This run uses the ASAP7 PDK with modified .lib files. The gates' delay, capacitance and power values were changed, so the results differ from those of the original ASAP7. The other PDK files (.lef, .gds, wire RC) are unchanged.

<file path="src/rtl/olive_servo_pkg.sv">
// Shared constants and types for the olive servo frame scheduler.
package olive_servo_pkg;

    typedef logic [15:0] width_t;

    localparam int NUM_CH = 8;

    // Register word addresses
    localparam logic [3:0] ADDR_WIDTH0 = 4'd0;
    localparam logic [3:0] ADDR_CTRL   = 4'd8;
    localparam logic [3:0] ADDR_STATUS = 4'd9;

    // CTRL / STATUS bit positions
    localparam int CTRL_EN_LSB      = 0;
    localparam int CTRL_EN_MSB      = 7;
    localparam int CTRL_IEN_BIT     = 31;
    localparam int STATUS_FRAME_BIT = 0;
    localparam int STATUS_US_LSB    = 16;

    // Saturate a requested pulse width to the configured maximum.
    function automatic width_t clamp_width(input width_t w, input width_t max_w);
        return (w > max_w) ? max_w : w;
    endfunction

endpackage

</file>
<file path="src/rtl/olive_servo_tick.sv">
// Microsecond prescaler: one-cycle tick every TICK_DIV clocks.
module olive_servo_tick
    import olive_servo_pkg::*;
#(
    parameter int TICK_DIV = 25
) (
    input  logic clk,
    input  logic reset,
    output logic tick
);

    localparam int CW = (TICK_DIV > 1) ? $clog2(TICK_DIV) : 1;
    localparam logic [CW-1:0] TERM = CW'(TICK_DIV - 1);

    logic [CW-1:0] div_cnt_q;
    logic [CW-1:0] div_cnt_d;

    assign tick = (div_cnt_q == TERM);

    // Next prescaler count: wrap to zero on the terminal value.
    always_comb begin
        div_cnt_d = tick ? '0 : div_cnt_q + 1'b1;
    end

    // Prescaler state register.
    always_ff @(posedge clk or posedge reset) begin
        if (reset) div_cnt_q <= '0;
        else       div_cnt_q <= div_cnt_d;
    end

endmodule

</file>
<file path="src/rtl/olive_servo_sched.sv">
// Servo frame scheduler: register file, frame-boundary shadow copy,
// microsecond frame counter and one width comparator per channel.
module olive_servo_sched
    import olive_servo_pkg::*;
#(
    parameter int TICK_DIV  = 25,
    parameter int PERIOD_US = 20000,
    parameter int MAX_US    = 2500
) (
    input  logic        clk,
    input  logic        reset,
    input  logic [3:0]  avs_address,
    input  logic        avs_write,
    input  logic [31:0] avs_writedata,
    input  logic        avs_read,
    output logic [31:0] avs_readdata,
    output logic        irq,
    output logic [7:0]  servo_pwm
);

    localparam width_t LAST_US = width_t'(PERIOD_US - 1);
    localparam width_t MAX_W   = width_t'(MAX_US);

    logic        tick;
    logic        wrap;
    width_t      width_q    [NUM_CH];
    width_t      width_d    [NUM_CH];
    width_t      width_sh_q [NUM_CH];
    width_t      width_sh_d [NUM_CH];
    logic [7:0]  en_q, en_d, en_sh_q, en_sh_d;
    logic [7:0]  pwm_q, pwm_d;
    logic        ien_q, ien_d;
    logic        frame_q, frame_d;
    width_t      us_cnt_q, us_cnt_d;
    logic [31:0] readdata_q, readdata_d;
    logic        unused_wdata;

    assign unused_wdata = ^avs_writedata[30:16];

    olive_servo_tick #(.TICK_DIV(TICK_DIV)) u_tick (
        .clk   (clk),
        .reset (reset),
        .tick  (tick)
    );

    assign wrap = tick && (us_cnt_q == LAST_US);

    // Frame position counter, advanced once per microsecond tick.
    always_comb begin
        us_cnt_d = us_cnt_q;
        if (tick) us_cnt_d = wrap ? '0 : us_cnt_q + 1'b1;
    end

    // Software-visible registers; a frame wrap beats a same-cycle FRAME clear.
    always_comb begin
        for (int i = 0; i < NUM_CH; i++) width_d[i] = width_q[i];
        en_d    = en_q;
        ien_d   = ien_q;
        frame_d = frame_q;
        if (avs_write) begin
            for (int i = 0; i < NUM_CH; i++) begin
                if (avs_address == ADDR_WIDTH0 + 4'(i))
                    width_d[i] = clamp_width(avs_writedata[15:0], MAX_W);
            end
            if (avs_address == ADDR_CTRL) begin
                en_d  = avs_writedata[CTRL_EN_MSB:CTRL_EN_LSB];
                ien_d = avs_writedata[CTRL_IEN_BIT];
            end
            if (avs_address == ADDR_STATUS && avs_writedata[STATUS_FRAME_BIT])
                frame_d = 1'b0;
        end
        if (wrap) frame_d = 1'b1;
    end

    // Shadow copies take the pre-write register values, only at a wrap.
    always_comb begin
        for (int i = 0; i < NUM_CH; i++)
            width_sh_d[i] = wrap ? width_q[i] : width_sh_q[i];
        en_sh_d = wrap ? en_q : en_sh_q;
    end

    // Read mux; unmapped addresses and idle cycles return zero.
    always_comb begin
        readdata_d = '0;
        if (avs_read) begin
            if (avs_address < ADDR_CTRL) begin
                readdata_d[15:0] = width_q[avs_address[2:0]];
            end else if (avs_address == ADDR_CTRL) begin
                readdata_d[CTRL_EN_MSB:CTRL_EN_LSB] = en_q;
                readdata_d[CTRL_IEN_BIT]            = ien_q;
            end else if (avs_address == ADDR_STATUS) begin
                readdata_d[STATUS_FRAME_BIT]      = frame_q;
                readdata_d[STATUS_US_LSB +: 16]   = us_cnt_q;
            end
        end
    end

    // One comparator per channel against the frame position.
    for (genvar g = 0; g < NUM_CH; g++) begin : g_cmp
        assign pwm_d[g] = en_sh_q[g] && (us_cnt_q < width_sh_q[g]);
    end

    // All state registers of the scheduler.
    always_ff @(posedge clk or posedge reset) begin
        if (reset) begin
            for (int i = 0; i < NUM_CH; i++) begin
                width_q[i]    <= '0;
                width_sh_q[i] <= '0;
            end
            en_q       <= '0;
            en_sh_q    <= '0;
            ien_q      <= 1'b0;
            frame_q    <= 1'b0;
            us_cnt_q   <= '0;
            pwm_q      <= '0;
            readdata_q <= '0;
        end else begin
            for (int i = 0; i < NUM_CH; i++) begin
                width_q[i]    <= width_d[i];
                width_sh_q[i] <= width_sh_d[i];
            end
            en_q       <= en_d;
            en_sh_q    <= en_sh_d;
            ien_q      <= ien_d;
            frame_q    <= frame_d;
            us_cnt_q   <= us_cnt_d;
            pwm_q      <= pwm_d;
            readdata_q <= readdata_d;
        end
    end

    assign servo_pwm    = pwm_q;
    assign avs_readdata = readdata_q;
    assign irq          = frame_q & ien_q;

endmodule
</file>
<file path="config.mk">
export PLATFORM = asap7
export DESIGN_NAME = olive_servo_sched
export DESIGN_NICKNAME = d
export VERILOG_FILES = /design/src/rtl/olive_servo_pkg.sv /design/src/rtl/olive_servo_tick.sv /design/src/rtl/olive_servo_sched.sv
export SDC_FILE = /design/constraint.sdc
export NUM_CORES = 1
export LEC_CHECK = 0
export BC_NLDM_LIB_FILES = /design/modified/asap7sc7p5t_AO_RVT_FF_nldm_211120.lib /design/modified/asap7sc7p5t_INVBUF_RVT_FF_nldm_220122.lib /design/modified/asap7sc7p5t_OA_RVT_FF_nldm_211120.lib /design/modified/asap7sc7p5t_SIMPLE_RVT_FF_nldm_211120.lib /design/modified/asap7sc7p5t_SEQ_RVT_FF_nldm_220123.lib
export BUFFER_PORTS_ARGS = -buffer_cell BUFx2_ASAP7_75t_R
export CAP_MARGIN = 40
export CORE_UTILIZATION = 30
export CORNER = BC
export CTS_CLUSTER_DIAMETER = 8
export DETAILED_ROUTE_END_ITERATION = 7
export SYNTH_ARGS = -nofsm -noshare
export SYNTH_HDL_FRONTEND = slang
export SYNTH_SLANG_ARGS = --single-unit
</file>
<file path="constraint.sdc">
# times in ps, capacitances in fF
create_clock -name clk -period 1090 [get_ports clk]
set_input_delay 218 -clock clk [delete_from_list [all_inputs] [get_ports clk]]
set_output_delay 218 -clock clk [all_outputs]
set_load 2 [all_outputs]
</file>
<file path="asap7_excerpts/config.mk">
# Excerpt of asap7/config.mk
# The design's config.mk overrides what is set with ?=.
export DONT_USE_CELLS          = *x1p*_ASAP7* *xp*_ASAP7*
export DONT_USE_CELLS          += SDF* ICG*
export IO_PLACER_H             ?= M4
export IO_PLACER_V             ?= M5
export MIN_ROUTING_LAYER       ?= M2
export MIN_CLK_ROUTING_LAYER   ?= M4
export MAX_ROUTING_LAYER       ?= M7
</file>
<file path="asap7_excerpts/tech.lef">
# Excerpt of asap7/lef/asap7_tech_1x_201209.lef
LAYER M2
  TYPE ROUTING ;
  DIRECTION HORIZONTAL ;
  WIDTH 0.018 ;
  PITCH 0.045 0.036 ;
END M2
LAYER M3
  TYPE ROUTING ;
  DIRECTION VERTICAL ;
  PITCH 0.036 ;
  WIDTH 0.018 ;
END M3
LAYER M4
  TYPE ROUTING ;
  DIRECTION HORIZONTAL ;
  PITCH 0.048 ;
  WIDTH 0.024 ;
END M4
LAYER M5
  TYPE ROUTING ;
  DIRECTION VERTICAL ;
  PITCH 0.048 ;
  WIDTH 0.024 ;
END M5
LAYER M6
  TYPE ROUTING ;
  DIRECTION HORIZONTAL ;
  PITCH 0.064 ;
  WIDTH 0.032 ;
END M6
LAYER M7
  TYPE ROUTING ;
  DIRECTION VERTICAL ;
  PITCH 0.064 ;
  WIDTH 0.032 ;
  TYPE ROUTING ;
  DIRECTION VERTICAL ;
END M7
# Excerpt of asap7/lef/asap7sc7p5t_28_R_1x_220121a.lef
SITE asap7sc7p5t
  CLASS CORE ;
  SIZE 0.054 BY 0.270 ;
END asap7sc7p5t
</file>
<file path="asap7_excerpts/setRC.tcl">
# Excerpt of asap7/setRC.tcl
# kohm/um and fF/um, for estimates until the routed wires are extracted.
set_layer_rc -layer M2 -resistance 4.62311E-02 -capacitance 1.84542E-01
set_layer_rc -layer M3 -resistance 3.63251E-02 -capacitance 1.53955E-01
set_layer_rc -layer M4 -resistance 2.03083E-02 -capacitance 1.89434E-01
set_layer_rc -layer M5 -resistance 1.93005E-02 -capacitance 1.71593E-01
set_layer_rc -layer M6 -resistance 1.18619E-02 -capacitance 1.76146E-01
set_layer_rc -layer M7 -resistance 1.25311E-02 -capacitance 1.47030E-01
set_wire_rc -signal -resistance 3.23151E-02 -capacitance 1.73323E-01
set_wire_rc -clock -resistance 5.13971E-02 -capacitance 1.44549E-01
</file>
<file path="asap7_excerpts/modified/cells.lib">
/* Modified .lib (not the original ASAP7 values) */
/* An excerpt, not the whole library; the values are the modified ones that the flow read. Cells:
   for some kinds of gate, the type with the most total area after synthesis of run 1. It also
   covers part of the worst setup path after synthesis of run 1. Delay tables are given for some
   arcs of that path, cut to the rows and columns near its slews and loads. Where several tables fit
   an arc's edges, the slowest sets its delay; tables that set no delay on this path are left out.
   The other tables are samples, cut to their first index points. Units and nominal conditions, the
   same in each file, are given once. Other cells, attributes and tables are omitted. */
/* /design/modified/asap7sc7p5t_AO_RVT_FF_nldm_211120.lib (modified) */
library (asap7sc7p5t_AO_RVT_FF_nldm_211120) {
  delay_model : table_lookup;
  capacitive_load_unit (1,ff);
  leakage_power_unit : "1pW";
  time_unit : "1ps";
  voltage_unit : "1V";
  input_threshold_pct_fall : 50;
  input_threshold_pct_rise : 50;
  nom_voltage : 0.77;
  output_threshold_pct_fall : 50;
  output_threshold_pct_rise : 50;
  slew_lower_threshold_pct_fall : 10;
  slew_lower_threshold_pct_rise : 10;
  slew_upper_threshold_pct_fall : 90;
  slew_upper_threshold_pct_rise : 90;
  lu_table_template (delay_template_7x7_x1) {
    variable_1 : input_net_transition;
    variable_2 : total_output_net_capacitance;
  }
  cell (AOI21x1_ASAP7_75t_R) {
    area : 0.11664;
    leakage_power () {
      value : 60.5944;
    }
    pin (Y) {
      direction : output;
      function : "(!A1 * !B) + (!A2 * !B)";
      max_capacitance : 23.04;
      timing () {
        related_pin : "A1";
        timing_sense : negative_unate;
        timing_type : combinational;
        cell_rise (delay_template_7x7_x1) {
          index_1 ("5, 10");
          index_2 ("0.36, 0.72");
          values ( \
            "6.20687, 7.28454", \
            "7.18468, 8.38273" \
          );
        }
      }
    }
    pin (A1) {
      direction : input;
      capacitance : 1.43816;
      rise_capacitance : 1.419;
      fall_capacitance : 1.43816;
    }
    pin (A2) {
      direction : input;
      capacitance : 1.26413;
      rise_capacitance : 1.26305;
      fall_capacitance : 1.26413;
    }
    pin (B) {
      direction : input;
      capacitance : 1.44028;
      rise_capacitance : 1.44028;
      fall_capacitance : 1.43739;
    }
  }
}
/* /design/modified/asap7sc7p5t_INVBUF_RVT_FF_nldm_220122.lib (modified) */
library (asap7sc7p5t_INVBUF_RVT_FF_nldm_211120) {
  lu_table_template (delay_template_7x7_x1) {
    variable_1 : input_net_transition;
    variable_2 : total_output_net_capacitance;
  }
  cell (BUFx2_ASAP7_75t_R) {
    area : 0.0729;
    leakage_power () {
      value : 45.2289;
    }
    pin (Y) {
      direction : output;
      function : "A";
      max_capacitance : 92.16;
      timing () {
        related_pin : "A";
        timing_sense : positive_unate;
        timing_type : combinational;
        cell_rise (delay_template_7x7_x1) {
          index_1 ("5, 10, 20");
          index_2 ("5.76, 11.52, 23.04");
          values ( \
            "25.021, 35.109, 54.9403", \
            "27.0211, 37.1073, 56.9332", \
            "30.5414, 40.6262, 60.4661" \
          );
        }
      }
    }
    pin (A) {
      direction : input;
      capacitance : 0.68668;
      rise_capacitance : 0.68668;
      fall_capacitance : 0.68628;
    }
  }
  cell (BUFx3_ASAP7_75t_R) {
    area : 0.08748;
    pin (Y) {
      direction : output;
      function : "A";
      max_capacitance : 92.16;
      timing () {
        related_pin : "A";
        timing_sense : positive_unate;
        timing_type : combinational;
        cell_fall (delay_template_7x7_x1) {
          index_1 ("5, 10, 20, 40, 80");
          index_2 ("5.76, 11.52, 23.04");
          values ( \
            "21.4527, 27.6897, 39.4888", \
            "23.5435, 29.783, 41.5999", \
            "27.5548, 33.8109, 45.6183", \
            "33.8372, 40.2164, 52.0798", \
            "42.6335, 49.1624, 61.117" \
          );
        }
      }
    }
    pin (A) {
      direction : input;
      capacitance : 0.82528;
      rise_capacitance : 0.825106;
      fall_capacitance : 0.82528;
    }
  }
  cell (INVx1_ASAP7_75t_R) {
    area : 0.04374;
    leakage_power () {
      value : 15.9819;
    }
    pin (Y) {
      direction : output;
      function : "!A";
      max_capacitance : 46.08;
      timing () {
        related_pin : "A";
        timing_sense : negative_unate;
        timing_type : combinational;
        cell_rise (delay_template_7x7_x1) {
          index_1 ("5, 10");
          index_2 ("0.72, 1.44, 2.88");
          values ( \
            "9.93576, 13.7137, 21.1115", \
            "12.7632, 16.9308, 24.2952" \
          );
        }
      }
    }
    pin (A) {
      direction : input;
      capacitance : 0.813622;
      rise_capacitance : 0.813577;
      fall_capacitance : 0.813622;
    }
  }
}
/* /design/modified/asap7sc7p5t_OA_RVT_FF_nldm_211120.lib (modified) */
library (asap7sc7p5t_OA_RVT_FF_nldm_211120) {
  lu_table_template (delay_template_7x7_x1) {
    variable_1 : input_net_transition;
    variable_2 : total_output_net_capacitance;
  }
  power_lut_template (power_template_7x7_x1) {
    variable_1 : input_transition_time;
    variable_2 : total_output_net_capacitance;
  }
  cell (OA21x2_ASAP7_75t_R) {
    area : 0.10206;
    leakage_power () {
      value : 56.8286;
    }
    pin (Y) {
      direction : output;
      function : "(A1 * B) + (A2 * B)";
      max_capacitance : 92.16;
      timing () {
        related_pin : "B";
        timing_sense : positive_unate;
        timing_type : combinational;
        when : "(A1 * !A2)";
        cell_rise (delay_template_7x7_x1) {
          index_1 ("10, 20");
          index_2 ("1.44, 2.88");
          values ( \
            "21.0806, 24.2162", \
            "23.2859, 26.4171" \
          );
        }
      }
      internal_power () {
        related_pin : "B";
        when : "(!A1 * A2)";
        rise_power (power_template_7x7_x1) {
          index_1 ("5, 10");
          index_2 ("1.44, 2.88, 5.76");
          values ( \
            "0.358182, 0.374758, 0.393229", \
            "0.348449, 0.363925, 0.383378" \
          );
        }
      }
    }
    pin (A1) {
      direction : input;
      capacitance : 0.680193;
      rise_capacitance : 0.671132;
      fall_capacitance : 0.680193;
    }
    pin (A2) {
      direction : input;
      capacitance : 0.713339;
      rise_capacitance : 0.713339;
      fall_capacitance : 0.713263;
    }
    pin (B) {
      direction : input;
      capacitance : 0.699953;
      rise_capacitance : 0.699953;
      fall_capacitance : 0.692177;
    }
  }
}
/* /design/modified/asap7sc7p5t_SIMPLE_RVT_FF_nldm_211120.lib (modified) */
library (asap7sc7p5t_SIMPLE_RVT_FF_nldm_250407) {
  lu_table_template (delay_template_7x7) {
    variable_1 : input_net_transition;
    variable_2 : total_output_net_capacitance;
  }
  power_lut_template (power_template_7x7) {
    variable_1 : input_transition_time;
    variable_2 : total_output_net_capacitance;
  }
  cell (AND3x1_ASAP7_75t_R) {
    area : 0.08748;
    cell_leakage_power : 27.7274;
    leakage_power () {
      value : 27.7274;
    }
    pin (Y) {
      direction : output;
      function : "(A * B * C)";
      max_capacitance : 46.08;
      timing () {
        related_pin : "A";
        timing_sense : positive_unate;
        timing_type : combinational;
        cell_rise (delay_template_7x7) {
          index_1 ("10, 20, 40");
          index_2 ("1.44, 2.88, 5.76");
          values ( \
            "33.24, 40.6598, 54.0307", \
            "37.4943, 44.9375, 58.3007", \
            "43.238, 50.873, 64.5068" \
          );
        }
      }
    }
    pin (A) {
      direction : input;
      capacitance : 0.757854;
      rise_capacitance : 0.75681;
      fall_capacitance : 0.757854;
    }
    pin (B) {
      direction : input;
      capacitance : 0.710439;
      rise_capacitance : 0.710439;
      fall_capacitance : 0.69748;
    }
    pin (C) {
      direction : input;
      capacitance : 0.748684;
      rise_capacitance : 0.748684;
      fall_capacitance : 0.734834;
    }
  }
  cell (MAJx2_ASAP7_75t_R) {
    area : 0.13122;
    cell_leakage_power : 101.935;
    leakage_power () {
      value : 101.935;
    }
    pin (Y) {
      direction : output;
      function : "(A * B) + (A * C) + (B * C)";
      max_capacitance : 92.16;
      timing () {
        related_pin : "A";
        timing_sense : positive_unate;
        timing_type : combinational;
        cell_rise (delay_template_7x7) {
          index_1 ("5, 10");
          index_2 ("1.44, 2.88, 5.76");
          values ( \
            "19.0902, 22.0437, 27.0963", \
            "20.7494, 23.6983, 28.7386" \
          );
        }
      }
    }
    pin (A) {
      direction : input;
      capacitance : 0.554475;
      rise_capacitance : 0.554475;
      fall_capacitance : 0.554218;
    }
    pin (B) {
      direction : input;
      capacitance : 1.05059;
      rise_capacitance : 1.04131;
      fall_capacitance : 1.05059;
    }
    pin (C) {
      direction : input;
      capacitance : 0.90473;
      rise_capacitance : 0.902588;
      fall_capacitance : 0.90473;
    }
  }
  cell (NAND2x1_ASAP7_75t_R) {
    area : 0.08748;
    cell_leakage_power : 48.9253;
    leakage_power () {
      value : 48.9253;
    }
    pin (Y) {
      direction : output;
      function : "(!A) + (!B)";
      max_capacitance : 46.08;
      timing () {
        related_pin : "B";
        timing_sense : negative_unate;
        timing_type : combinational;
        cell_rise (delay_template_7x7) {
          index_1 ("20, 40, 80");
          index_2 ("0.72, 1.44");
          values ( \
            "11.5531, 14.766", \
            "15.3292, 19.5385", \
            "20.987, 26.5296" \
          );
        }
      }
      internal_power () {
        related_pin : "B";
        rise_power (power_template_7x7) {
          index_1 ("5, 10, 20");
          index_2 ("0.72, 1.44, 2.88");
          values ( \
            "0.450646, 0.492702, 0.531182", \
            "0.411016, 0.447504, 0.489944", \
            "0.397005, 0.418834, 0.448118" \
          );
        }
      }
    }
    pin (A) {
      direction : input;
      capacitance : 0.917133;
      rise_capacitance : 0.917133;
      fall_capacitance : 0.888513;
    }
    pin (B) {
      direction : input;
      capacitance : 0.918467;
      rise_capacitance : 0.917099;
      fall_capacitance : 0.918467;
    }
  }
  cell (NAND2x2_ASAP7_75t_R) {
    area : 0.1458;
    pin (Y) {
      direction : output;
      function : "(!A) + (!B)";
      max_capacitance : 92.16;
      timing () {
        related_pin : "B";
        timing_sense : negative_unate;
        timing_type : combinational;
        cell_fall (delay_template_7x7) {
          index_1 ("20, 40, 80");
          index_2 ("5.76, 11.52");
          values ( \
            "16.0817, 23.205", \
            "20.2171, 29.3917", \
            "25.0684, 37.2885" \
          );
        }
      }
    }
    pin (A) {
      direction : input;
      capacitance : 1.78423;
      rise_capacitance : 1.78423;
      fall_capacitance : 1.73076;
    }
    pin (B) {
      direction : input;
      capacitance : 1.8885;
      rise_capacitance : 1.88526;
      fall_capacitance : 1.8885;
    }
  }
  cell (NOR2x1_ASAP7_75t_R) {
    area : 0.08748;
    cell_leakage_power : 30.7348;
    leakage_power () {
      value : 30.7348;
    }
    pin (Y) {
      direction : output;
      function : "(!A * !B)";
      max_capacitance : 46.08;
      timing () {
        related_pin : "A";
        timing_sense : negative_unate;
        timing_type : combinational;
        cell_rise (delay_template_7x7) {
          index_1 ("5, 10");
          index_2 ("0.72, 1.44");
          values ( \
            "6.93307, 8.86336", \
            "8.1784, 10.1703" \
          );
        }
      }
    }
    pin (A) {
      direction : input;
      capacitance : 1.04586;
      rise_capacitance : 1.01064;
      fall_capacitance : 1.04586;
    }
    pin (B) {
      direction : input;
      capacitance : 1.06002;
      rise_capacitance : 1.06002;
      fall_capacitance : 1.05814;
    }
  }
  cell (OR2x2_ASAP7_75t_R) {
    area : 0.08748;
    pin (Y) {
      direction : output;
      function : "(A) + (B)";
      max_capacitance : 92.16;
      timing () {
        related_pin : "B";
        timing_sense : positive_unate;
        timing_type : combinational;
        cell_fall (delay_template_7x7) {
          index_1 ("10, 20, 40");
          index_2 ("1.44, 2.88");
          values ( \
            "20.0187, 22.789", \
            "23.4417, 26.1966", \
            "28.6521, 31.5073" \
          );
        }
      }
    }
    pin (A) {
      direction : input;
      capacitance : 0.740614;
      rise_capacitance : 0.724349;
      fall_capacitance : 0.740614;
    }
    pin (B) {
      direction : input;
      capacitance : 0.737934;
      rise_capacitance : 0.737934;
      fall_capacitance : 0.737198;
    }
  }
  cell (OR3x1_ASAP7_75t_R) {
    area : 0.08748;
    cell_leakage_power : 40.0437;
    leakage_power () {
      value : 40.0437;
    }
    pin (Y) {
      direction : output;
      function : "(A) + (B) + (C)";
      max_capacitance : 46.08;
    }
    pin (A) {
      direction : input;
      capacitance : 0.843267;
      rise_capacitance : 0.843267;
      fall_capacitance : 0.841682;
    }
    pin (B) {
      direction : input;
      capacitance : 0.791011;
      rise_capacitance : 0.775883;
      fall_capacitance : 0.791011;
    }
    pin (C) {
      direction : input;
      capacitance : 0.833686;
      rise_capacitance : 0.81678;
      fall_capacitance : 0.833686;
    }
  }
  cell (TIEHIx1_ASAP7_75t_R) {
    area : 0.04374;
    cell_leakage_power : 0.544853;
    leakage_power () {
      value : 0.544853;
    }
    pin (H) {
      direction : output;
      function : "1";
    }
  }
  cell (XNOR2x2_ASAP7_75t_R) {
    area : 0.16038;
    cell_leakage_power : 94.1626;
    leakage_power () {
      value : 94.1626;
    }
    pin (Y) {
      direction : output;
      function : "(A * B) + (!A * !B)";
      max_capacitance : 92.16;
      timing () {
        related_pin : "A";
        timing_sense : non_unate;
        timing_type : combinational;
        cell_rise (delay_template_7x7) {
          index_1 ("5, 10");
          index_2 ("1.44, 2.88, 5.76");
          values ( \
            "36.2868, 40.2547, 47.3786", \
            "38.3087, 42.2861, 49.4029" \
          );
        }
      }
    }
    pin (A) {
      direction : input;
      capacitance : 1.2554;
      rise_capacitance : 1.24796;
      fall_capacitance : 1.2554;
    }
    pin (B) {
      direction : input;
      capacitance : 1.17663;
      rise_capacitance : 1.17663;
      fall_capacitance : 1.06513;
    }
  }
}
/* /design/modified/asap7sc7p5t_SEQ_RVT_FF_nldm_220123.lib (modified) */
library (asap7sc7p5t_SEQ_RVT_FF_nldm_220123) {
  lu_table_template (delay_template_7x7) {
    variable_1 : input_net_transition;
    variable_2 : total_output_net_capacitance;
  }
  power_lut_template (passive_power_template_7x1) {
    variable_1 : input_transition_time;
  }
  cell (DFFASRHQNx1_ASAP7_75t_R) {
    area : 0.37908;
    leakage_power () {
      value : 152.537;
    }
    pin (QN) {
      direction : output;
      function : "IQN";
      max_capacitance : 46.08;
      timing () {
        related_pin : "CLK";
        timing_sense : non_unate;
        timing_type : rising_edge;
        cell_rise (delay_template_7x7) {
          index_1 ("5, 10, 20");
          index_2 ("0.72, 1.44, 2.88");
          values ( \
            "58.3714, 63.9518, 73.1625", \
            "60.7652, 66.3616, 75.5768", \
            "65.0435, 70.6405, 79.8549" \
          );
        }
      }
    }
    pin (CLK) {
      direction : input;
      capacitance : 0.457868;
      rise_capacitance : 0.457868;
      fall_capacitance : 0.457692;
      internal_power () {
        when : "(!D * !RESETN * !SETN * !QN)";
        rise_power (passive_power_template_7x1) {
          index_1 ("5, 10");
          values ( \
            "0.50844, 0.501083" \
          );
        }
      }
    }
    pin (D) {
      direction : input;
      capacitance : 0.56732;
      rise_capacitance : 0.56732;
      fall_capacitance : 0.564665;
    }
    pin (RESETN) {
      direction : input;
      capacitance : 0.730647;
      rise_capacitance : 0.730647;
      fall_capacitance : 0.728276;
    }
    pin (SETN) {
      direction : input;
      capacitance : 1.05966;
      rise_capacitance : 1.05752;
      fall_capacitance : 1.05966;
    }
    ff (IQN,IQNN) {
      clear : "!SETN";
      clocked_on : "CLK";
      next_state : "!D";
      preset : "!RESETN";
    }
  }
}
</file>
Results with the modified .lib:
Yosys cells after proc, flatten, opt, wreduce, memory -nomap -nowiden
Cells that the tools add are included.

Add/subtract/negate cells: 2. $lt $le $gt $ge: 11. Bitwise logic cells: 2. Reductions and logical operators: 23. Mux-type cells: 19. Equal/unequal tests: 11.

Operator list (number): $lt 16x16->1 (8); $mux 16 (6); $bmux 16 s3 (1); $mux 32 (1); $reduce_and 2->1 (10); $add 16x1->16 const B (1); $eq 16x15->1 const B (1); $eq 4x3->1 const B (4); $gt 16x12->1 const B (1); $mux 8 (2); $mux 15 (1); $logic_and 1x1->1 (10); $eq 4x2->1 const B (2); $eq 4x4->1 const B (2); $mux 7 (1); $mux 1 (6); $add 5x1->5 const B (1); $eq 5x5->1 const B (1); $mux 5 (1); $eq 4x1->1 const B (1); $ge 4x4->1 const B (1); $logic_not 4->1 (1); $lt 4x4->1 const B (1); $not 3->4 (1); other kinds (2) (3).

Output and inout port bits: 41. Bits of input ports: 40. Word-level logic and storage cells: 92. Register bits: 335.

Longest topological paths before layout
Gate-level depths: netlist of run 1.

Depth after elaboration: 6. Depth in mapped cells: 9. Gate-level depth less buffers: 6.

Modules after synthesis
From an unflattened synthesis of run 1, not the netlist that was laid out.

Cell total of the unflattened synthesis: 1358. Area total of the unflattened synthesis: 207.255 um^2.

By module, submodules not included: olive_servo_sched (cells each 1330, area each 203.216 um^2, instances 1); olive_servo_tick (cells each 28, area each 4.039 um^2, instances 1).

Least setup slack after synthesis of run 1
Ideal clock, no wire load.

Path kind: input -> register. From: input avs_address[3]. To: register ien_q. Setup slack: 631.0 ps. Setup time: 23.4 ps. Data arrival time: 435.6 ps. Required time: 1066.6 ps. Stages on the path: 8. Cells stage by stage: BUFx2 > AND3x1 > NAND2x2 > OR2x2 > BUFx3 > BUFx3 > NAND2x1 > OA21x2.

Cells in the longest elaborated chain, start to end: 2.

Ends and longest elaborated chain: start, declared (RTL line olive_servo_sched.sv:12) `input logic [3:0] avs_address,`; $eq 4x4->1 (RTL line olive_servo_sched.sv:65) `if (avs_address == ADDR_CTRL) begin`; $reduce_and 2->1 (no line); end signal, assigned (RTL line olive_servo_sched.sv:124) `ien_q <= ien_d;`; end, declared (RTL line olive_servo_sched.sv:32) `logic ien_q, ien_d;`.

No other way between the ends. A chain may end at the register's enable or synchronous reset.

Final worst setup path of run 1
From: input avs_address[0]. To: register readdata_q[31] (netlist: avs_readdata[31]).

Cells in the longest elaborated chain, start to end: 5. Elaborated cells between the ends (all ways): 7. Classes of those cells: order compare: 1; eq/ne: 2; mux: 4.

Ends and longest elaborated chain: $eq 4x4->1 (RTL line olive_servo_sched.sv:91) `end else if (avs_address == ADDR_STATUS) begin`; $mux 16 (RTL line olive_servo_sched.sv:91); $mux 1 (RTL line olive_servo_sched.sv:88) `end else if (avs_address == ADDR_CTRL) begin`; $mux 16 (*) (RTL line olive_servo_sched.sv:86) `if (avs_address < ADDR_CTRL) begin`; $mux 32 (*) (RTL line olive_servo_sched.sv:85) `if (avs_read) begin`; via readdata_d[31] (RTL line olive_servo_sched.sv:35) `logic [31:0] readdata_q, readdata_d;`; end signal, assigned (RTL line olive_servo_sched.sv:128) `readdata_q <= readdata_d;`; end, declared (RTL line olive_servo_sched.sv:35).

The timed path passes the listed nets; every way through them passes the cells marked *.

Cells and area after synthesis of run 1, for the excerpt's cell types
Instances and area: DFFASRHQNx1 (number 268, area of all instances 101.593 um^2); NAND2x1 (number 187, area of all instances 16.359 um^2); OA21x2 (number 156, area of all instances 15.921 um^2); AOI21x1 (number 64, area of all instances 7.465 um^2); AND3x1 (number 79, area of all instances 6.911 um^2); INVx1 (number 133, area of all instances 5.817 um^2); BUFx2 (number 74, area of all instances 5.395 um^2); XNOR2x2 (number 28, area of all instances 4.491 um^2); OR3x1 (number 40, area of all instances 3.499 um^2); NOR2x1 (number 33, area of all instances 2.887 um^2); MAJx2 (number 14, area of all instances 1.837 um^2); BUFx3 (number 15, area of all instances 1.312 um^2); OR2x2 (number 12, area of all instances 1.050 um^2); NAND2x2 (number 2, area of all instances 0.292 um^2); TIEHIx1 (number 1, area of all instances 0.044 um^2); types not in the excerpt (27) (number 247, area of all instances 29.452 um^2); total (number 1353, area of all instances 204.324 um^2).

Worst setup path after synthesis of run 1, arc by arc
Ideal clock, no wire load.

Path kind: input -> register. Input arrival: 218.0 ps.

Arcs: BUFx2 (timing arc A to Y, transitions rise to rise, input transition 0.0 ps, load 8.12 fF, cell delay 27.2 ps, arrival at the output 245.2 ps); AND3x1 (timing arc A to Y, transitions rise to rise, input transition 34.9 ps, load 3.25 fF, cell delay 51.1 ps, arrival at the output 296.2 ps); NAND2x2 (timing arc B to Y, transitions rise to fall, input transition 40.1 ps, load 8.98 fF, cell delay 25.4 ps, arrival at the output 321.6 ps); OR2x2 (timing arc B to Y, transitions fall to fall, input transition 34.4 ps, load 0.83 fF, cell delay 26.0 ps, arrival at the output 347.6 ps); BUFx3 (timing arc A to Y, transitions fall to fall, input transition 8.2 ps, load 8.17 fF, cell delay 25.4 ps, arrival at the output 373.0 ps); BUFx3 (timing arc A to Y, transitions fall to fall, input transition 21.6 ps, load 7.34 fF, cell delay 29.8 ps, arrival at the output 402.8 ps); NAND2x1 (timing arc B to Y, transitions fall to rise, input transition 20.2 ps, load 0.70 fF, cell delay 11.5 ps, arrival at the output 414.3 ps); OA21x2 (timing arc B to Y, transitions rise to rise, input transition 19.8 ps, load 0.57 fF, cell delay 21.3 ps, arrival at the output 435.6 ps).

Data arrival time: 435.6 ps. Required time: 1066.7 ps. Setup slack: 631.0 ps.

Results with the modified .lib:
==> results of run 1 <==
[state kept, by name (all words and copies together) (netlist names)]
register and count:
width_q 96, en_q 8, u_tick.div_cnt_q 5, avs_readdata 29, ien_q 1, width_sh_q 96
frame_q 1, us_cnt_q 16, en_sh_q 8, servo_pwm 8
[cell type report]
class,instances,area [sq um],area share
flip-flops and latches,268,101.6,0.4328
multi-input cells,854,89.22,0.3801
tie cells,269,11.77,0.05012
repair buffers,87,9.594,0.04087
clock buffers,28,7.757,0.03304
well taps,241,7.028,0.02994
inverters,134,5.905,0.02516
clock inverters,12,1.881,0.008012
[power by group through the flow]
stage,registers (mW),clock network [mW],logic [mW]
floorplan,0.466,0,0.111
global placement,0.458,0,0.124
detailed placement,0.458,0,0.126
CTS,0.448,0.377,0.126
global route,0.448,0.388,0.133
finish,0.447,0.374,0.128
[worst max-delay path, cell delays in order]
cell	delay, ps
BUFx2	59
INVx1	135
BUFx3	67
OR5x1	92
OAI21x1	27
[layout by cell type (no fill, tap or decap), types with 12 or more instances in the layout]
cell	synthesis	layout
DFFASRHQNx1	268	268
TIEHIx1	1	268
NAND2x1	187	187
OA21x2	156	156
INVx1	133	132
AND3x1	79	79
OA211x2	74	74
AOI21x1	64	64
BUFx2	74	64
AO21x1	41	41
OR3x1	40	40
NOR2x1	33	33
XNOR2x2	28	28
BUFx16f	0	20
AND2x2	19	19
OAI21x1	17	17
OA222x2	15	15
AO22x1	15	15
MAJx2	14	14
BUFx3	15	13
OR4x1	12	12
OR2x2	12	12
[kinds of logic (layout without fill, tap and decap cells)]
family / count (synthesis) / in the layout / share of synthesized area
AND/OR/NAND/NOR: 403 / 403 / 0.1793
other: 2 / 269 / 0.0004281
AO/OA/AOI/OAI: 405 / 405 / 0.2231
XOR/XNOR: 32 / 32 / 0.02519
buffers and inverters: 229 / 261 / 0.06572
adder cells (fa/ha/maj): 14 / 14 / 0.008991
flip-flops: 268 / 268 / 0.4972
[per-layer routing]
metal / up-vias / wire, um
M1: 4906 / -
M2: 8188 / 1851
M3: 701 / 2406
M4: 82 / 375
M5: 0 / 93
M6: 0 / 0
M7: - / 0
[worst paths after layout]
check	depth (start not counted)	slack (ps)	from	endpoint
max	5	527	avs_address[0]	avs_readdata[31]
min	1	60	width_sh_q[16]	width_sh_q[16]
max reg2reg	8	549	us_cnt_q[4]	width_sh_q[97]
min reg2reg	1	60	width_sh_q[16]	width_sh_q[16]
max in group asynchronous	4	770	reset	width_q[0]
min in group asynchronous	2	139	reset	width_sh_q[106]
==> qor.yml, run 1 <==
cts:
  cts_tree: "done"
  cts-root-buf: "BUFx8"
  clk_latency_ps: 100
  ctsResizeCount: 0
  cts_setup_buffers: 0
  cts_num_sinks: 268
  clk_pin_slew_worst_paths_ps: 16
  numCtsBuffers: 22
  cts_buffer_depth: 3
  cts_htree_levels: 1
  postCtsHoldBufs: 0
synth:
  synthCells: 1353
  synth_commonest_cells: "268 x DFFASRHQNx1, 187 x NAND2x1, 156 x OA21x2, 133 x INVx1, 79 x AND3x1"
  synth.distinct_cells: 42
  synth_seq_cells: 268
  yosys_warnings: 1
  synth_most_common_cell: "DFFASRHQNx1"
  synth_top_cell_by_area: "DFFASRHQNx1"
  synthesis.area_sq_um: 204.3
  synth_top_area_frac: 0.4972
  avgSynthCellArea_sq_um: 0.1510
  synthTopCellsByArea: "DFFASRHQNx1 50%, NAND2x1 8.0%, OA21x2 7.8%, OA211x2 4.2%, AOI21x1 3.7%"
  async_flop_share: 1.000
  yosysSeqAreaShare: 0.4972
  synth_flop_cell: "DFFASRHQNx1"
power_and_ir_drop:
  power_density_nw_per_um2: 4043
  swShare: 0.2514
  irDropWorstVdd_mv: 1.547
  totalPowerFinal_mw: 0.9491
  p_sw_mw: 0.2386
  intPower_mw: 0.7104
  seq_power_share: 0.471
  pwr-share-comb: 0.135
  leakage_nw: 75.24
  power.share.clock: 0.394
sta:
  rsz0062_at_grt: "no"
  slew_violations: 0
  period_share: 0.5168
  hold_slack_ps: 59.62
  skew_ps: 10.76
  hold_viol: 0
  fin_setup_tns_ps: 0
  maxSlewHeadroom: 0.2560
  tightest_slew_ps: 238.1
  setup_viol: 0
  clock.fmax_mhz: 1775
  worst_slack_ps: 526.7
  period_minus_slack_ps: 563.3
flow_run:
  max_cap_viol_count: 0
global_routing:
  use_m3: 0.1463
  grt_usage: 0.07029
  grt_max_degree: 145
  grt_pass1_wl_um: 7102
  grt.busiest_layer: "M2"
  gr-total-overflow: 0
  grt_pass1_vias: 12030
  grt_use_m4: 0.009995
  grtUsagem2: 0.1739
floorplan:
  start_util: 0.3029
  io_pins: 81
  die_y_um: 28.10
  core_area_sq_um: 674.6
  row_count: 96
  die_x_um: 28.10
  die_area_sq_um: 789.4
layout:
  drive_gt1_frac: 0.2772
  diodes: 0
  nets: 1676
  syn2layout_area_growth_pct: 14.89
  fillers: 3100
  utilization: 0.3479
  stdcell_count: 1893
  design_area_sq_um: 234.7
route:
  dr_total_vias: 13880
  drc: 0
  ant_nets: 0
  routedWlPerCell_um: 2.497
  wl_um: 4726
  firstDrtPassIters: 4
  drtIter0Drc: 393
  vias_per_cell: 7.331
placement:
  pre_cts_ws_ps: 441.4
  dp_hpwl_um: 3208
  place_area_sq_um: 223.8
  port_buffers: 65
  gp_congestion: 0.5611
  dp.cells: 1850
critical_path:
  worstPathArrival_ps: 632
  end_kind: "flip-flop"
  startpoint_type: "primary input"
  cp.required_ps: 1159
  crit_path_max_fanout: 32
  critPathKind: "primary input to flip-flop"
hold_path:
  hold_class: "flip-flop to flip-flop"
status:
  status: "completed"
No activity file was read; power rests on OpenSTA's default activity.
==> run 2: changes to the inputs <==
Settings changed: ABC_AREA from default to 1.
Clock period 1090 ps to 492 ps, I/O delays scaled along.
Results with the modified .lib:
==> run 2 against run 1 <==
Compared with the run above:
- sequential share of layout area decreased by 6.2 points
- first-iteration DRC count decreased by 41%
- count of clock-buffer cells in the layout increased by 3
- critical path type is now flip-flop to flip-flop
- largest power group unchanged
==> qor.yml, run 2 <==
status:
  status: "completed"  # unchanged
floorplan:
  die_x_um: 30.30  # was 28.10 um
  core_area_sq_um: 793.0  # was 674.6 sq um
  die_y_um: 30.30  # was 28.10 um
  io_pins: 81  # unchanged
  die_area_sq_um: 918.3  # was 789.4 sq um
  row_count: 104  # was 96
  start_util: 0.3031  # was 0.3029
cts:
  cts_num_sinks: 268  # unchanged
  cts_htree_levels: 1  # unchanged
  cts_buffer_depth: 3  # unchanged
  cts_setup_buffers: 0  # unchanged
  postCtsHoldBufs: 0  # unchanged
  clk_latency_ps: 104  # was 100 ps
  numCtsBuffers: 26  # was 22
  cts_tree: "done"  # unchanged
  clk_pin_slew_worst_paths_ps: 16  # about the same
  cts-root-buf: "BUFx8"  # unchanged
  ctsResizeCount: 0  # unchanged
hold_path:
  hold_end: "ien_q"  # was width_sh_q[16]
  hold_start: "avs_writedata[31]"  # was width_sh_q[16]
  hold_class: "primary input to flip-flop"  # was flip-flop to flip-flop
  whs_path_depth: 2  # was 1
synth:
  synth_most_common_cell: "NAND2x1"  # was DFFASRHQNx1
  synth_flop_cell: "DFFASRHQNx1"  # unchanged
  synth_top_area_frac: 0.4227  # was 0.4972
  synthCells: 1738  # was 1,353
  synth_top_cell_by_area: "DFFASRHQNx1"  # unchanged
  yosys_warnings: 1  # unchanged
  synth_commonest_cells: "285 x NAND2x1, 280 x INVx1, 268 x DFFASRHQNx1, 248 x NOR2x1, 143 x AOI21x1"  # was 268 x DFFASRHQNx1, 187 x NAND2x1, 156 x OA21x2, 133 x INVx1, 79 x AND3x1
  synth_seq_cells: 268  # unchanged
  synthesis.area_sq_um: 240.3  # was 204.3 sq um
  synth.distinct_cells: 33  # was 42
  async_flop_share: 1.000  # unchanged
  avgSynthCellArea_sq_um: 0.1383  # was 0.1510 sq um
  yosysSeqAreaShare: 0.4227  # was 0.4972
  synthTopCellsByArea: "DFFASRHQNx1 42%, NAND2x1 10%, NOR2x1 9.0%, NAND3x1 7.3%, AOI21x1 6.9%"  # was DFFASRHQNx1 50%, NAND2x1 8.0%, OA21x2 7.8%, OA211x2 4.2%, AOI21x1 3.7%
layout:
  drive_gt1_frac: 0.1336  # was 0.2772
  regArea_sq_um: 101.6  # unchanged
  mostFrequentLayoutCell: "NAND2x1"
  stdcell_count: 2335  # was 1,893
  mostFrequentLayoutCells: "285 x NAND2x1, 279 x INVx1, 268 x DFFASRHQNx1, 268 x TIEHIx1, 248 x NOR2x1"  # was 268 x DFFASRHQNx1, 268 x TIEHIx1, 187 x NAND2x1
  nets: 2094  # was 1,676
  multi_input_area_sq_um: 118.7  # was 89.22 sq um
  fillers: 3731  # was 3,100
  diodes: 0  # unchanged
  syn2layout_area_growth_pct: 14.15  # was 14.89%
sta:
  clock.fmax_mhz: 2505
  maxSlewHeadroom: 0.2832  # was 0.2560
  period_minus_slack_ps: 399.1
  rsz0062_at_grt: "no"  # unchanged
  fin_setup_tns_ps: 0  # unchanged
  setup_viol: 0  # unchanged
  period_share: 0.8112
  skew_ps: 10.91  # was 10.76 ps
  slew_violations: 0  # unchanged
  hold_viol: 0  # unchanged
  tightest_slew_ps: 229.4  # was 238.1 ps
route:
  firstDrtPassIters: 4  # unchanged
  wl_um: 5422  # was 4726 um
  dr_total_vias: 15640  # was 13.88k
  drc: 0  # unchanged
  vias_per_cell: 6.697  # was 7.331
  ant_nets: 0  # unchanged
  routedWlPerCell_um: 2.322  # was 2.497 um
  drtIter0Drc: 232  # was 393
power_and_ir_drop:
  power_density_nw_per_um2: 8602  # was 4043 nW/um^2
  leakage_nw: 90.25  # was 75.24 nW
  irDropWorstVdd_mv: 4.400  # was 1.547 mV
global_routing:
  use_m3: 0.1397  # was 0.1463
  grt.busiest_layer: "M2"  # unchanged
  grt_max_degree: 79  # was 145
  grt_use_m4: 0.01273  # was 0.009995
  grtUsagem2: 0.1798  # was 0.1739
  grt_usage: 0.07044  # was 0.07029
  grt_pass1_wl_um: 8096  # was 7102 um
  grt_pass1_vias: 13900  # was 12.03k
  gr-total-overflow: 0  # unchanged
placement:
  dp_hpwl_um: 3952  # was 3208 um
  port_buffers: 65  # unchanged
  dp.cells: 2287  # was 1,850
  gp_congestion: 0.5726  # was 0.5611
critical_path:
  worstPathArrival_ps: 476  # was 632 ps
  r2r_end: "width_sh_q[50]"  # was width_sh_q[97]
  crit_path_max_fanout: 25  # was 32
  startpoint_type: "flip-flop"  # was primary input
  r2r_setup_slack_ps: 93  # was 549 ps
  critPathKind: "flip-flop to flip-flop"  # was primary input to flip-flop
  ff2ff_path_depth: 7  # was 8
  end_kind: "flip-flop"  # unchanged
  cp.required_ps: 569  # was 1159 ps
  r2r-start: "us_cnt_q[15]"  # was us_cnt_q[4]
flow_run:
  max_cap_viol_count: 0  # unchanged
run 2: cell types whose count changed after synthesis, moves of 79 or more:
cell | before | now
AOI21x1 | 64 | 143
OA21x2 | 156 | 25
NAND3x1 | 0 | 109
NAND2x1 | 187 | 285
INVx1 | 133 | 280
NOR2x1 | 33 | 248
run 2: how the worst max path moves through the flow:
| stage | from | to | depth (start not counted) |
|---|---|---|---|
| 2_1_floorplan | reset | avs_readdata[0] | 1 |
| 3_3_place_gp | us_cnt_q[15] | width_sh_q[72] | 7 |
| 3_5_place_dp | avs_address[1] | width_q[23] | 7 |
| 4_1_cts | us_cnt_q[15] | width_sh_q[50] | 7 |
| 5_1_grt | us_cnt_q[15] | width_sh_q[50] | 7 |
| 6_report | us_cnt_q[15] | width_sh_q[50] | 7 |
run 2: critical path, stage by stage (launching register included):
cell	delay (ps)
DFFASRHQNx1	91
INVx1	55
OR4x1	27
NOR3x2	33
NAND2x2	72
BUFx6f	45
NAND2x1	12
NAND2x1	12
run 2: routing by layer:
metal	wire length, um	vias up
M1	-	5777
M2	2256	9018
M3	2599	764
M4	455	79
M5	110	0
M6	0	0
M7	0	-
run 2: report_power, final:
group / leakage, nW / internal [mW] / switching, mW / total [mW]
Clock: 5.52 / 0.558 / 0.412 / 0.970
Combinational: 61.6 / 0.131 / 0.230 / 0.362
Sequential: 23.1 / 0.999 / 0.0291 / 1.03
run 2: cells by family (layout without fill, tap and decap cells):
logic type               Yosys count  count (layout)  synth area share
AO/OA/AOI/OAI                    301             301            0.1457
other                              2             269         0.0003640
AND/OR/NAND/NOR                  716             716            0.3014
buffers and inverters            379             448           0.08372
XOR/XNOR                          56              56           0.03737
flip-flops                       268             268            0.4227
adder cells (fa/ha/maj)           16              16          0.008736
run 2: final cells by class:
class,instances,share of cell area
Multi-Input combinational cell,1089,0.4325
Clock buffer,31,0.03327
Tap cell,261,0.02774
Tie cell,269,0.04289
Sequential cell,268,0.3703
Clock inverter,17,0.01153
Timing Repair Buffer,114,0.03523
Inverter,286,0.04650
run 2: stage by stage:
step	total power, mW	util	instance area [sq um]	setup WS, ps	hold WS, ps
after floorplan	1.364	-	252.0	117.1	66.13
after global placement	1.407	0.3305	262.1	109.6	70.01
after detailed placement	1.411	0.3305	262.1	104.4	70.42
after CTS	2.369	0.3460	274.4	97.40	7.894
after global routing	2.419	0.3460	274.4	76.21	8.524
final	2.360	0.3460	274.4	92.87	11.47
==> run 3: changes to the inputs <==
Clock period 492 ps to 410 ps, I/O delays scaled along.
Results with the modified .lib:
==> run 3 against run 2 <==
Compared with the run above:
- design area rose by 0.28%
- wire length up 1.0%
- maximum frequency increased by 2.9%
- first-iteration DRC count increased by 21%
- worst hold slack improved by 0.47 ps
- largest power group unchanged
- sequential share of layout area is 0.10 points lower
- non-clock buffer count rose by 9
- total power increased by 21%
==> qor.yml, run 3 (synthesis gave the netlist of run 2 again) <==
layout:
  diodes: 0  # unchanged
  nets: 2103  # was 2,094
  fillers: 3737  # was 3,731
  mostFrequentLayoutCells: "285 x NAND2x1, 279 x INVx1, 268 x DFFASRHQNx1, 268 x TIEHIx1, 248 x NOR2x1"  # unchanged
  multi_input_area_sq_um: 118.7  # unchanged
  utilization: 0.3469  # was 0.3460
  regArea_sq_um: 101.6  # unchanged
  syn2layout_area_growth_pct: 14.47  # was 14.15%
  drive_gt1_frac: 0.1369  # was 0.1336
  stdcell_count: 2343  # was 2,335
  mostFrequentLayoutCell: "NAND2x1"  # unchanged
floorplan:
  start_util: 0.3031  # unchanged
  die_y_um: 30.30  # unchanged
  die_x_um: 30.30  # unchanged
  io_pins: 81  # unchanged
  core_area_sq_um: 793.0  # unchanged
  row_count: 104  # unchanged
  die_area_sq_um: 918.3  # unchanged
global_routing:
  gr-total-overflow: 0  # unchanged
  grt_pass1_vias: 13970  # was 13.90k
  grt_max_degree: 66  # was 79
  grt_usage: 0.07108  # was 0.07044
  grt_pass1_wl_um: 8205  # was 8096 um
sta:
  rsz0062_at_grt: "no"  # unchanged
  hold_slack_ps: 11.94  # was 11.47 ps
  tightest_slew_ps: 209.7  # was 229.4 ps
  slew_violations: 0  # unchanged
  period_share: 0.9458  # was 0.8112
  maxSlewHeadroom: 0.3446  # was 0.2832
  hold_viol: 0  # unchanged
  skew_ps: 11.13  # was 10.91 ps
  clock.fmax_mhz: 2579  # was 2505 MHz
  setup_viol: 0  # unchanged
  fin_setup_tns_ps: 0  # unchanged
  period_minus_slack_ps: 387.8  # was 399.1 ps
hold_path:
  hold_class: "primary input to async pin"  # was primary input to flip-flop
route:
  vias_per_cell: 6.709  # was 6.697
  dr_total_vias: 15720  # was 15.64k
  routedWlPerCell_um: 2.338  # was 2.322 um
  firstDrtPassIters: 4  # unchanged
  ant_nets: 0  # unchanged
  drtIter0Drc: 281  # was 232
  drc: 0  # unchanged
  wl_um: 5478  # was 5422 um
critical_path:
  critPathSlowestCell: "DFFASRHQNx1"  # unchanged
  end_kind: "flip-flop"  # unchanged
  critPathKind: "flip-flop to flip-flop"  # unchanged
  worstPathArrival_ps: 475  # was 476 ps
  crit_buf_inv: 2  # unchanged
  critical_path.cell_chain: "NAND3x1 -> NOR2x2 -> INVx3 -> NOR2x2 -> BUFx6f -> NAND3x1 -> NAND2x1"  # was INVx1 -> OR4x1 -> NOR3x2 -> NAND2x2 -> BUFx6f -> NAND2x1 -> NAND2x1
  startpoint_type: "flip-flop"  # unchanged
  cp.required_ps: 497  # was 569 ps
  critPathTopFamily: "simple AND/OR/NAND/NOR gates"  # unchanged
  crit_path_max_fanout: 57  # was 25
  cpPeakStageDelay_ps: 86  # was 91 ps
cts:
  clk_latency_ps: 104  # about the same
  ctsResizeCount: 0  # unchanged
  cts_htree_levels: 1  # unchanged
  cts-root-buf: "BUFx8"  # unchanged
  cts_buffer_depth: 3  # unchanged
  clk_pin_slew_worst_paths_ps: 14  # was 16 ps
  numCtsBuffers: 26  # unchanged
  cts_num_sinks: 268  # unchanged
  cts_setup_buffers: 0  # unchanged
  cts_tree: "done"  # unchanged
  postCtsHoldBufs: 2  # was 0
power_and_ir_drop:
  irDropWorstVdd_mv: 4.691  # was 4.400 mV
  totalPowerFinal_mw: 2.864  # was 2.360 mW
  leakage_nw: 90.93  # was 90.25 nW
  power_density_nw_per_um2: 10410  # was 8602 nW/um^2
placement:
  dp.cells: 2294  # was 2,287
  dp_hpwl_um: 3960  # was 3952 um
  port_buffers: 65  # unchanged
  gp_congestion: 0.5631  # was 0.5726
status:
  status: "completed"  # unchanged
flow_run:
  max_cap_viol_count: 0  # unchanged
## run 3: cell count changes in the layout (fill, tap and decap cells not counted)
cell,before,now
INVx5,7,4
BUFx24,1,4
BUFx6f,11,10
CKINVDCx5p33,2,0
BUFx4f,0,1
INVx3,1,3
BUFx5,2,4
INVx6,2,1
CKINVDCx6p67,4,3
BUFx12,1,0
BUFx3,38,45
BUFx2,65,67
## run 3: routing by layer
layer  global-route usage  routed length, um  share of wire
M2                 0.1803               2268           0.41
M6                      0                  0              0
M5                0.01263                125          0.023
M7                      0                  0              0
M3                 0.1389               2591           0.47
M4                0.01564                492          0.090
## run 3: worst min-delay path, delay by kind of cell
| family | cells | cell delay [ps] |
|---|---|---|
| buffers and inverters | 3 | 73 |
## run 3: through the flow
stage	cell area [sq um]	setup WS, ps
2_1_floorplan	252.0	51.52
3_3_place_gp	263.0	66.07
3_5_place_dp	263.0	65.03
4_1_cts	275.1	57.89
5_1_grt	275.1	19.68
6_report	275.1	22.20
## run 3: power by group
group	switching, mW	total (mW)	internal, mW
logic	0.280	0.439	0.159
clock network	0.471	1.19	0.719
registers	0.0350	1.23	1.20
total	0.786	2.86	2.08
## run 3: worst paths after layout
kind,from,endpoint,slack (ps),cells past startpoint
setup / recovery,u_tick.div_cnt_q[0],width_sh_q[97],22,7
hold / removal,reset,avs_readdata[13],12,3
setup reg to reg,u_tick.div_cnt_q[0],width_sh_q[97],22,7
hold reg to reg,frame_q,frame_q,74,1
max in group asynchronous,reset,width_q[97],253,4
min in group clk,avs_writedata[31],ien_q,14,3
## run 3: area by class of cell
class                   instances  share of cell area
inverters                     286             0.04637
clock inverters                12            0.006889
repair buffers                123             0.03895
clock buffers                  35             0.03678
flip-flops and latches        268              0.3693
tie cells                     269             0.04277
multi-input cells            1089              0.4313
well taps                     261             0.02766
